`src/rtl/multicycle_ctrl_if.sv`:
```
// Instruction-memory fetch interface for the multicycle control unit.
// Carries the ready/request handshake and the 16-bit instruction word.
//   imem_req   : control unit -> memory, fetch request (high only while fetching)
//   imem_ready : memory -> control unit, instruction word is valid this cycle
//   instr      : memory -> control unit, 16-bit instruction word
// The master modport is used by the control unit; the slave modport by the memory side.
interface multicycle_ctrl_if;
  logic        imem_req;
  logic        imem_ready;
  logic [15:0] instr;

  modport master (
    output imem_req,
    input  imem_ready,
    input  instr
  );

  modport slave (
    input  imem_req,
    output imem_ready,
    output instr
  );
endinterface

```
`src/rtl/multicycle_ctrl.sv`:
```
// Multicycle control unit for the 8-bit processor datapath (16-entry regfile,
// PC register with next-PC mux4, write-data mux2, ALU and zero-flag ffd).
// Fetches a 16-bit instruction over the imem interface into an internal IR,
// then spends one cycle in DECODE and one in EXEC, where all strobes fire.
// Ports:
//   clk, reset         : clock (rising edge), asynchronous active-low reset
//   imem               : fetch handshake (imem_req out, imem_ready/instr in)
//   z                  : current zero flag from the flag ffd
//   ra1, ra2, wa3      : regfile addresses decoded from IR
//   imm, target        : immediate and jump target decoded from IR
//   alu_op             : ALU operation decoded from IR
//   we3, wd3_src       : regfile write enable and write-data mux select
//   z_load             : zero-flag load enable
//   pc_we, pc_src      : PC load enable and next-PC mux select
//   halted, fault      : levels for the HALT and FAULT absorbing states
//   illegal            : one-cycle pulse on an illegal opcode
module multicycle_ctrl #(
  parameter int PC_WIDTH      = 10,
  parameter int FETCH_TIMEOUT = 15
) (
  input  logic                clk,
  input  logic                reset,
  multicycle_ctrl_if.master   imem,
  input  logic                z,
  output logic [3:0]          ra1,
  output logic [3:0]          ra2,
  output logic [3:0]          wa3,
  output logic [7:0]          imm,
  output logic [PC_WIDTH-1:0] target,
  output logic [2:0]          alu_op,
  output logic                we3,
  output logic                wd3_src,
  output logic                z_load,
  output logic                pc_we,
  output logic [1:0]          pc_src,
  output logic                halted,
  output logic                fault,
  output logic                illegal
);

  typedef enum logic [2:0] {
    IDLE,
    FETCH,
    DECODE,
    EXEC,
    HALT,
    FAULT
  } state_t;

  // The miss that brings the counter up to FETCH_TIMEOUT is the one that faults.
  localparam logic [7:0] TIMEOUT_LAST = 8'(FETCH_TIMEOUT - 1);

  state_t      state;
  state_t      next_state;
  logic [15:0] ir;
  logic [7:0]  miss_cnt;
  logic [3:0]  opcode;

  // IR fields are plain wiring; IR is cleared by reset so every field reads 0 then.
  assign opcode = ir[15:12];
  assign ra1    = ir[7:4];
  assign ra2    = ir[3:0];
  assign wa3    = ir[11:8];
  assign imm    = ir[7:0];
  assign target = ir[PC_WIDTH-1:0];
  assign alu_op = ir[14:12];

  assign imem.imem_req = (state == FETCH);
  assign halted        = (state == HALT);
  assign fault         = (state == FAULT);

  // State register, instruction capture and fetch-miss counter. The IR only
  // loads on a completed handshake, so instr is ignored in every other state.
  always_ff @(posedge clk or negedge reset) begin
    if (!reset) begin
      state    <= IDLE;
      ir       <= 16'h0000;
      miss_cnt <= 8'd0;
    end else begin
      state <= next_state;
      if (state == FETCH && imem.imem_ready) begin
        ir <= imem.instr;
      end
      if (state == FETCH && !imem.imem_ready) begin
        miss_cnt <= miss_cnt + 8'd1;
      end else begin
        miss_cnt <= 8'd0;
      end
    end
  end

  // Next-state and strobe decode. Strobes default low and are only raised in
  // EXEC; branches look at z here, after the previous instruction's flag load.
  always_comb begin
    next_state = state;
    we3        = 1'b0;
    wd3_src    = 1'b0;
    z_load     = 1'b0;
    pc_we      = 1'b0;
    pc_src     = 2'd0;
    illegal    = 1'b0;
    case (state)
      IDLE: next_state = FETCH;
      FETCH: begin
        if (imem.imem_ready) begin
          next_state = DECODE;
        end else if (miss_cnt == TIMEOUT_LAST) begin
          next_state = FAULT;
        end
      end
      DECODE: next_state = EXEC;
      EXEC: begin
        next_state = FETCH;
        casez (opcode)
          4'b0???: begin
            we3    = 1'b1;
            z_load = 1'b1;
            pc_we  = 1'b1;
          end
          4'b1000: pc_we = 1'b1;
          4'b1001: begin
            we3     = 1'b1;
            wd3_src = 1'b1;
            pc_we   = 1'b1;
          end
          4'b1010: begin
            pc_we  = 1'b1;
            pc_src = 2'd1;
          end
          4'b1011: begin
            pc_we  = 1'b1;
            pc_src = z ? 2'd1 : 2'd0;
          end
          4'b1100: begin
            pc_we  = 1'b1;
            pc_src = z ? 2'd0 : 2'd1;
          end
          4'b1101: next_state = HALT;
          default: begin
            pc_we   = 1'b1;
            illegal = 1'b1;
          end
        endcase
      end
      HALT:    next_state = HALT;
      FAULT:   next_state = FAULT;
      default: next_state = IDLE;
    endcase
  end

endmodule

```
`src/flat_wrapper.sv`:
```
// flat-port wrapper written by rule: the top's interface ports become plain ports
module multicycle_ctrl_flat 
#(
  parameter int PC_WIDTH      = 10,
  parameter int FETCH_TIMEOUT = 15
)
  (clk, reset, z, ra1, ra2, wa3, imm, target, alu_op, we3, wd3_src, z_load, pc_we, pc_src, halted, fault, illegal, imem_imem_req, imem_imem_ready, imem_instr);
  multicycle_ctrl_if imem_i ();
  input  logic clk;
  input  logic reset;
  input  logic z;
  output logic [3:0] ra1;
  output logic [3:0] ra2;
  output logic [3:0] wa3;
  output logic [7:0] imm;
  output logic [PC_WIDTH-1:0] target;
  output logic [2:0] alu_op;
  output logic we3;
  output logic wd3_src;
  output logic z_load;
  output logic pc_we;
  output logic [1:0] pc_src;
  output logic halted;
  output logic fault;
  output logic illegal;
  output wire logic [$bits(imem_i.imem_req)-1:0] imem_imem_req;
  input wire logic [$bits(imem_i.imem_ready)-1:0] imem_imem_ready;
  input wire logic [$bits(imem_i.instr)-1:0] imem_instr;
  assign imem_imem_req = imem_i.imem_req;
  assign imem_i.imem_ready = imem_imem_ready;
  assign imem_i.instr = imem_instr;
  multicycle_ctrl #(.PC_WIDTH(PC_WIDTH), .FETCH_TIMEOUT(FETCH_TIMEOUT)) u_core (.clk(clk), .reset(reset), .imem(imem_i), .z(z), .ra1(ra1), .ra2(ra2), .wa3(wa3), .imm(imm), .target(target), .alu_op(alu_op), .we3(we3), .wd3_src(wd3_src), .z_load(z_load), .pc_we(pc_we), .pc_src(pc_src), .halted(halted), .fault(fault), .illegal(illegal));
endmodule
```
`config.mk`:
```
export PLATFORM = asap7
export DESIGN_NAME = multicycle_ctrl_flat
export DESIGN_NICKNAME = d
export VERILOG_FILES = /design/src/rtl/multicycle_ctrl_if.sv /design/src/rtl/multicycle_ctrl.sv /design/src/flat_wrapper.sv
export SDC_FILE = /design/constraint.sdc
export NUM_CORES = 1
export LEC_CHECK = 0
export BUFFER_PORTS_ARGS = -buffer_cell BUFx2_ASAP7_75t_R
export CAP_MARGIN = 5
export CORE_ASPECT_RATIO = 0.6
export CORE_MARGIN = 1
export CORE_UTILIZATION = 50
export CORNER = WC
export CTS_CLUSTER_DIAMETER = 10
export DETAILED_ROUTE_END_ITERATION = 6
export GPL_TIMING_DRIVEN = 0
export HOLD_SLACK_MARGIN = 10.0
export PLACE_DENSITY = 0.76
export SLEW_MARGIN = 20
export SYNTH_ARGS = -nofsm -noshare
export SYNTH_HDL_FRONTEND = slang
export SYNTH_SLANG_ARGS = --single-unit
```
`constraint.sdc`:
```
# times in ps, capacitances in fF
create_clock -name clk -period 1137 [get_ports clk]
set_input_delay 113.7 -clock clk [delete_from_list [all_inputs] [get_ports clk]]
set_output_delay 113.7 -clock clk [all_outputs]
set_load 0.5 [all_outputs]
```
-- Word-level counts from Yosys, hierarchy flattened
Cells that the tools add are included.
- bits in registers: 27
- bits in latches: 0
- memory bits (writable): 0
- memory bits (read-only): 0
- input bits: 20
- logic and storage cells: 43
- memories kept: 0
- add/subtract/negate cells: 1
- multiply operators: 0
- divide/modulo/power cells: 0
- magnitude comparators: 0
- eq/ne operators: 13
- shifts and indexed selects: 0
- muxes and demuxes: 19
- bitwise gates (word level): 1
- reduce and logical (&&, ||, !) cells: 6
- operators with widths (operator ; number):
    4-bit equality test (second input constant) ; 6
    3-bit case mux with 6 select lines ; 1
    1-bit 2-to-1 mux ; 12
    3-bit 2-to-1 mux ; 3
    8-bit by 1-bit adder with 8-bit output (second input constant) ; 1
    8-bit by 4-bit equality test with 1-bit output (second input constant) ; 1
    8-bit 2-to-1 mux ; 1
    7-bit OR reduction ; 1
    3-bit by 2-bit equality test with 1-bit output (second input constant) ; 2
    3-bit equality test (second input constant) ; 2
    2-bit case mux with 3 select lines ; 1
    3-bit by 1-bit equality test with 1-bit output (second input constant) ; 1
    3-bit zero test ; 1
    3-bit by 1-bit inequality test with 1-bit output (second input constant) ; 1
    1-bit logical AND ; 2
    2-bit 2-to-1 mux ; 1
    2-bit OR reduction ; 1
    1-bit zero test ; 1
    1-bit NOT ; 1

-- Logic depth before layout (Yosys ltp)
Gate-level depths: netlist (run 1).
- word-level depth: 4
- depth in mapped cells: 5
- mapped depth without buffers: 4

-- Least setup slack after synthesis (run 1)
No wires, ideal clock.
- path type: flip-flop to output port
- start point: register u_core.state[2]
- end point: output port illegal
- arrival: 273.1 ps
- required time: 1023.3 ps
- slack: 750.2 ps
- stages on the path, launching flop included: 6
- buffers on the path: 1
- cells stage by stage: DFFASRHQNx1 -> BUFx3 -> INVx1 -> OR3x1 -> OR4x1 -> INVx1
- longest elaborated chain between the ends: 2
- RTL lines (item ; line ; source):
    start, declared ; multicycle_ctrl.sv:53 ; state_t state;
    start signal, assigned ; multicycle_ctrl.sv:80 ; state <= next_state;
    3-bit by 2-bit equality test with 1-bit output ; multicycle_ctrl.sv:102 ; case (state)
    1-bit 2-to-1 mux ; multicycle_ctrl.sv:102 ;
    end, declared ; flat_wrapper.sv:25 ; output logic illegal;
No other way between the ends.

-- Worst setup path after layout (run 1)
Same ends and word-level chain as after synthesis.

==> impl_metrics.py, run 1 <==
metrics = {
    "outcome": {
        "status": "completed",
    },
    "sta": {
        "setup-violations-final": 0,
        "worst-slew-pin-transition_ps": 178,
        "slew_viol_final": 0,
        "hold_ws_ps": 51.1,
        "layout_setup_ws_ps": 608,
        "fin_skew_ps": 8.34,
        "period_share_pct": 46.5,
        "fin_crit_ps": 529,
        "slew_headroom_pct": 44.2,
        "fmax_ghz": 1.89,
        "rsz0062_at_grt": "no",
        "tns_ps": 0,
        "finalHoldViolCount": 0,
    },
    "global_route": {
        "grt_pass1_wl_microns": 714,
        "grt.total_usage_pct": 7.42,
        "overflow": 0,
        "grt_max_degree": 28,
        "grt_pass1_vias": 1526,
    },
    "floorplan": {
        "num_rows": 18,
        "die_w_microns": 10.6,
        "initial_core_util_pct": 53.7,
        "design.die.area_sq_um": 76.0,
        "io_pins": 63,
        "die_h_microns": 7.17,
        "core_area_sq_um": 41.5,
    },
    "cts": {
        "cts_hold_buf": 0,
        "cts.sinks": 27,
        "ctsResizeCount": 0,
        "clk_latency_ps": 78,
        "clk_path_buf_depth": 2,
        "cts.clk_slew.worst_paths_ps": 73,
        "tritoncts": "built",
        "clockRootBuffer": "BUFx2",
        "h-tree-depth": 1,
        "cts_setup_buffers": 0,
        "cts_made_buffers": 3,
    },
    "detailed_routing": {
        "wl_m3_microns": 174,
        "viasPerCell": 5.65,
        "drt-m2-wl_microns": 170,
        "wl_microns": 438,
        "drcViolationCount": 0,
        "num_vias": 1701,
        "ant_nets": 0,
        "first_iter_violations": 59,
        "drt-pass1-iter-count": 3,
        "dr_wl_m4_microns": 68,
        "wl_per_cell_microns": 1.46,
    },
    "synth": {
        "seq_area_frac_synth_pct": 46.0,
        "syn_area_sq_um": 22.2,
        "ys_warn_count": 1,
        "syn_avg_cell_area_sq_um": 0.128,
        "ys_ff_latch": 27,
        "synth_cell_types": 27,
        "synth_cells": 174,
    },
    "setup_path": {
        "end_kind": "output pin",
        "crit_arrival_ps": 415,
        "r2r-start": "u_core.miss_cnt[0]$_DFF_PN0_",
        "startpoint_type": "register",
        "worstSetupStartpoint": "u_core.state[2]$_DFFE_PN0P_",
        "cp_max_fo": 8,
        "cp.required_ps": 1023,
        "worstSetupPathType": "reg2out",
        "reg2regPathDepth": 4,
    },
    "finish": {
        "syn_to_final_growth_pct": 31.2,
        "final_util_pct": 70.4,
        "nFillCells": 266,
        "final_layout_size_suffix_gt1_share_pct": 53.2,
        "diodes": 0,
        "final_cells": 301,
        "layout.nets": 286,
        "finalInstanceArea_sq_um": 29.2,
    },
    "place": {
        "placed_cell_area_sq_um": 28.9,
        "dpl_worst_slack_ps": 709,
        "place_inst": 297,
        "dpl.hpwl_microns": 353,
        "io_buffers": 61,
        "gp_congestion": 0.522,
    },
    "power_and_ir_drop": {
        "vdd_ir_drop_max_uv": 494,
        "powerDensity_mw_per_mm2": 819,
        "leakage_nw": 432,
        "power.total_mw": 0.0239,
    },
    "hold_path": {
        "holdCritPathClass": "in2async",
    },
    "job": {
        "cap_violations": 0,
    },
}
==> power breakdown <==
group / switching (mW) / internal [mW] / total [mW]
clock: 0.00679 / 0.00255 / 0.00935
combinational: 0.00119 / 0.000714 / 0.00228
sequential: 0 / 0.0122 / 0.0123
==> cells by family after synthesis <==
kind of cell	Yosys count	synth area share (%)
xor+xnor	2	1.44
buf+inv	61	17.6
compound gates	24	10.6
other cells	2	0.393
flops	27	46.0
simple gates	58	23.9
==> per-layer routing <==
metal,vias to the layer above,global-route usage (%),part of all wire [%]
M1,672,-,-
M2,884,16.9,39
M3,110,11.9,40
M4,35,5.17,16
M5,0,3.08,5.7
M6,0,0,0
M7,-,0,0
==> registers in the layout, summed over array words and instances (netlist names) <==
signal           count
u_core.ir           16
u_core.miss_cnt      8
u_core.state         3
==> path summary, 6_finish.rpt <==
check	end	slack [ps]
worst min register to register	u_core.ir[11]$_DFFE_PN0P_	101
worst min-delay path	u_core.ir[11]$_DFFE_PN0P_	51
worst max register to register	u_core.miss_cnt[7]$_DFF_PN0_	736
worst max-delay path	illegal	608
min in group clk	u_core.ir[15]$_DFFE_PN0P_	52
max in group asynchronous	u_core.ir[8]$_DFFE_PN0P_	1038
==> worst max-delay path, cell delays in order (launching register included) <==
cell,delay [ps]
DFFASRHQNx1,96
BUFx3,39
INVx1,32
OR3x1,63
OR4x1,62
INVx1,16
BUFx2,27
==> final cells by class <==
class,count,area (sq um),share of cell area [%]
Buffer,38,2.89,9.89
Clock buffer,3,0.219,0.749
Multi-Input combinational cell,84,8.00,27.4
Inverter,23,1.04,3.55
Sequential cell,27,10.2,35.1
Clock inverter,1,0.0875,0.300
Tap cell,36,1.05,3.60
Tie cell,28,1.22,4.20
Timing Repair Buffer,61,4.45,15.2
==> synth_stat cells, drive strengths merged <==
master | number | share of area, %
DFFASRHQN | 27 | 46
TIEHI | 1 | 0.20
NOR2 | 5 | 2.0
NAND2 | 5 | 2.0
AO221 | 1 | 0.66
AO21 | 14 | 5.5
OR5 | 1 | 0.59
TIELO | 1 | 0.20
AND4 | 4 | 1.9
OA21 | 6 | 2.8
INV | 23 | 4.7
OR3 | 3 | 1.2
XOR2 | 2 | 1.4
OAI21 | 1 | 0.52
AND3 | 12 | 4.7
BUF | 38 | 13
OR4 | 3 | 1.4
AND2 | 20 | 8.1
OA211 | 1 | 0.52
OR2 | 5 | 2.1
OAI22 | 1 | 0.66
==> cell usage in the layout, fill, tap and decap left out, types with 2 or more instances in the layout <==
| cell | instances |
|---|---|
| OA21x2 | 6 |
| OR3x1 | 3 |
| AND4x1 | 3 |
| BUFx3 | 3 |
| NAND2x1 | 5 |
| NOR2x1 | 5 |
| AO21x1 | 14 |
| TIEHIx1 | 27 |
| AND2x2 | 19 |
| OR2x2 | 4 |
| BUFx2 | 98 |
| INVx1 | 21 |
| AND3x1 | 12 |
| OR4x1 | 3 |
| INVx2 | 2 |
| XOR2x2 | 2 |
| DFFASRHQNx1 | 27 |
No activity file was read; power rests on OpenSTA's default activity.
==> inputs of run 2 (changes only) <==
clock period = 550 ps   (was 1137 ps; I/O delays follow)
==> impl_metrics.py, run 2 (synthesis results as in run 1) <==
metrics = {
    "outcome": {
        "status": "completed",
    },
    "sta": {
        "layout_setup_ws_ps": 77.7,
        "worst-slew-pin-transition_ps": 181,
        "fin_crit_ps": 472,
        "rsz0062_at_grt": "no",
        "slew_viol_final": 0,
        "hold_ws_ps": 12.9,
        "fin_skew_ps": 9.19,
        "fmax_ghz": 2.12,
        "tns_ps": 0,
        "setup-violations-final": 0,
        "finalHoldViolCount": 0,
        "slew_headroom_pct": 43.5,
        "period_share_pct": 85.9,
    },
    "place": {
        "placed_cell_area_sq_um": 28.9,
        "dpl.hpwl_microns": 353,
        "gp_congestion": 0.522,
        "dpl_worst_slack_ps": 164,
        "io_buffers": 61,
        "place_inst": 297,
    },
    "cts": {
        "cts.sinks": 27,
        "clk_latency_ps": 79,
        "clk_path_buf_depth": 2,
        "clockRootBuffer": "BUFx2",
        "cts.clk_slew.worst_paths_ps": 75,
        "tritoncts": "built",
        "cts_made_buffers": 3,
        "ctsResizeCount": 0,
        "h-tree-depth": 1,
        "cts_setup_buffers": 0,
        "cts_hold_buf": 2,
    },
    "setup_path": {
        "crit_chain": "BUFx3, INVx1, OR3x1, OR4x1, INVx1, BUFx2",
        "crit_path_top_delay_cell": "DFFASRHQNx1",
        "critPathMaxStageDelay_ps": 97,
        "worstSetupPathType": "reg2out",
        "worst-path-stages": 6,
        "crit_path_end": "illegal",
        "r2r-start": "u_core.miss_cnt[0]$_DFF_PN0_",
        "timing.critical_path.max_delay_family": "simple AND/OR/NAND/NOR gates",
        "end_kind": "output pin",
        "reg2regPathDepth": 4,
        "cp.required_ps": 495,
        "cp_max_fo": 8,
        "r2r_setup_slack_ps": 150,
        "worstSetupStartpoint": "u_core.state[2]$_DFFE_PN0P_",
        "crit_top_cell": "INVx1",
        "crit_arrival_ps": 417,
        "startpoint_type": "register",
        "rr_endpoint": "u_core.miss_cnt[7]$_DFF_PN0_",
        "worstPathBufferInverterCount": 4,
    },
    "power_and_ir_drop": {
        "power.total_mw": 0.0497,
        "vdd_ir_drop_max_uv": 1080,
        "powerDensity_mw_per_mm2": 1680,
        "leakage_nw": 437,
    },
    "detailed_routing": {
        "routed.top_layer": "M5",
        "drcViolationCount": 0,
        "wl_m3_microns": 180,
        "num_vias": 1753,
        "ant_nets": 0,
        "wl_microns": 448,
        "dr_wl_m4_microns": 68,
        "wl_per_cell_microns": 1.46,
        "first_iter_violations": 60,
        "drt-m2-wl_microns": 175,
        "drt-pass1-iter-count": 3,
        "viasPerCell": 5.71,
    },
    "global_route": {
        "grt.total_usage_pct": 7.45,
        "grt_pass1_wl_microns": 717,
        "grt_max_degree": 28,
        "grt_pass1_vias": 1541,
        "overflow": 0,
    },
    "finish": {
        "finalInstanceArea_sq_um": 29.6,
        "regMostFlops": "u_core.ir",
        "diodes": 0,
        "largest_register_ff_count": 16,
        "final_layout_size_suffix_gt1_share_pct": 54.2,
        "final_common_cell": "BUFx2",
        "final_cell_mix": "BUFx2 (104), DFFASRHQNx1 (27), TIEHIx1 (27)",
        "nFillCells": 260,
        "syn_to_final_growth_pct": 33.2,
        "reg.largest.list": "u_core.ir (16), u_core.miss_cnt (8), u_core.state (3)",
        "final_util_pct": 71.4,
        "layout.nets": 292,
        "final_cells": 307,
    },
    "floorplan": {
        "core_area_sq_um": 41.5,
        "num_rows": 18,
        "die_w_microns": 10.6,
        "initial_core_util_pct": 53.7,
        "die_h_microns": 7.17,
        "design.die.area_sq_um": 76.0,
        "io_pins": 63,
    },
    "job": {
        "cap_violations": 0,
    },
    "hold_path": {
        "holdCritPathClass": "in2async",
    },
}
[run 2: changes by cell type in the layout (fill, tap and decap cells not counted)]
cell	previous run	this run
BUFx2	98	104
[run 2: power by group]
part / internal, mW / leakage (nW) / total [mW] / switching (mW)
Clock: 0.00528 / 4.24 / 0.0195 / 0.0143
Sequential: 0.0253 / 50.9 / 0.0253 / 0
Combinational: 0.00190 / 382 / 0.00489 / 0.00262
[run 2: final cells by class]
cell class	instances	area, sq um	share of cell area [%]
Clock inverter	1	0.0875	0.295
Inverter	23	1.04	3.49
Tap cell	36	1.05	3.54
Buffer	38	2.89	9.74
Sequential cell	27	10.2	34.5
Timing Repair Buffer	67	4.88	16.5
Clock buffer	3	0.219	0.738
Tie cell	28	1.22	4.13
Multi-Input combinational cell	84	8.00	27.0
[run 2: worst min-delay path by stage]
stage	startpoint	end	slack, ps
global placement	imem_instr[15]	u_core.ir[15]$_DFFE_PN0P_	91
finish	reset	u_core.ir[11]$_DFFE_PN0P_	13
floorplan	reset	u_core.ir[0]$_DFFE_PN0P_	27
global route	imem_instr[9]	u_core.ir[9]$_DFFE_PN0P_	11
detailed placement	imem_instr[15]	u_core.ir[15]$_DFFE_PN0P_	92
CTS	imem_instr[13]	u_core.ir[13]$_DFFE_PN0P_	15
[run 2: per-layer routing]
layer / vias up / track usage, %
M3: 128 / 12.1
M1: 684 / -
M4: 35 / 5.17
M7: - / 0
M2: 906 / 17.0
M5: 0 / 2.96
M6: 0 / 0
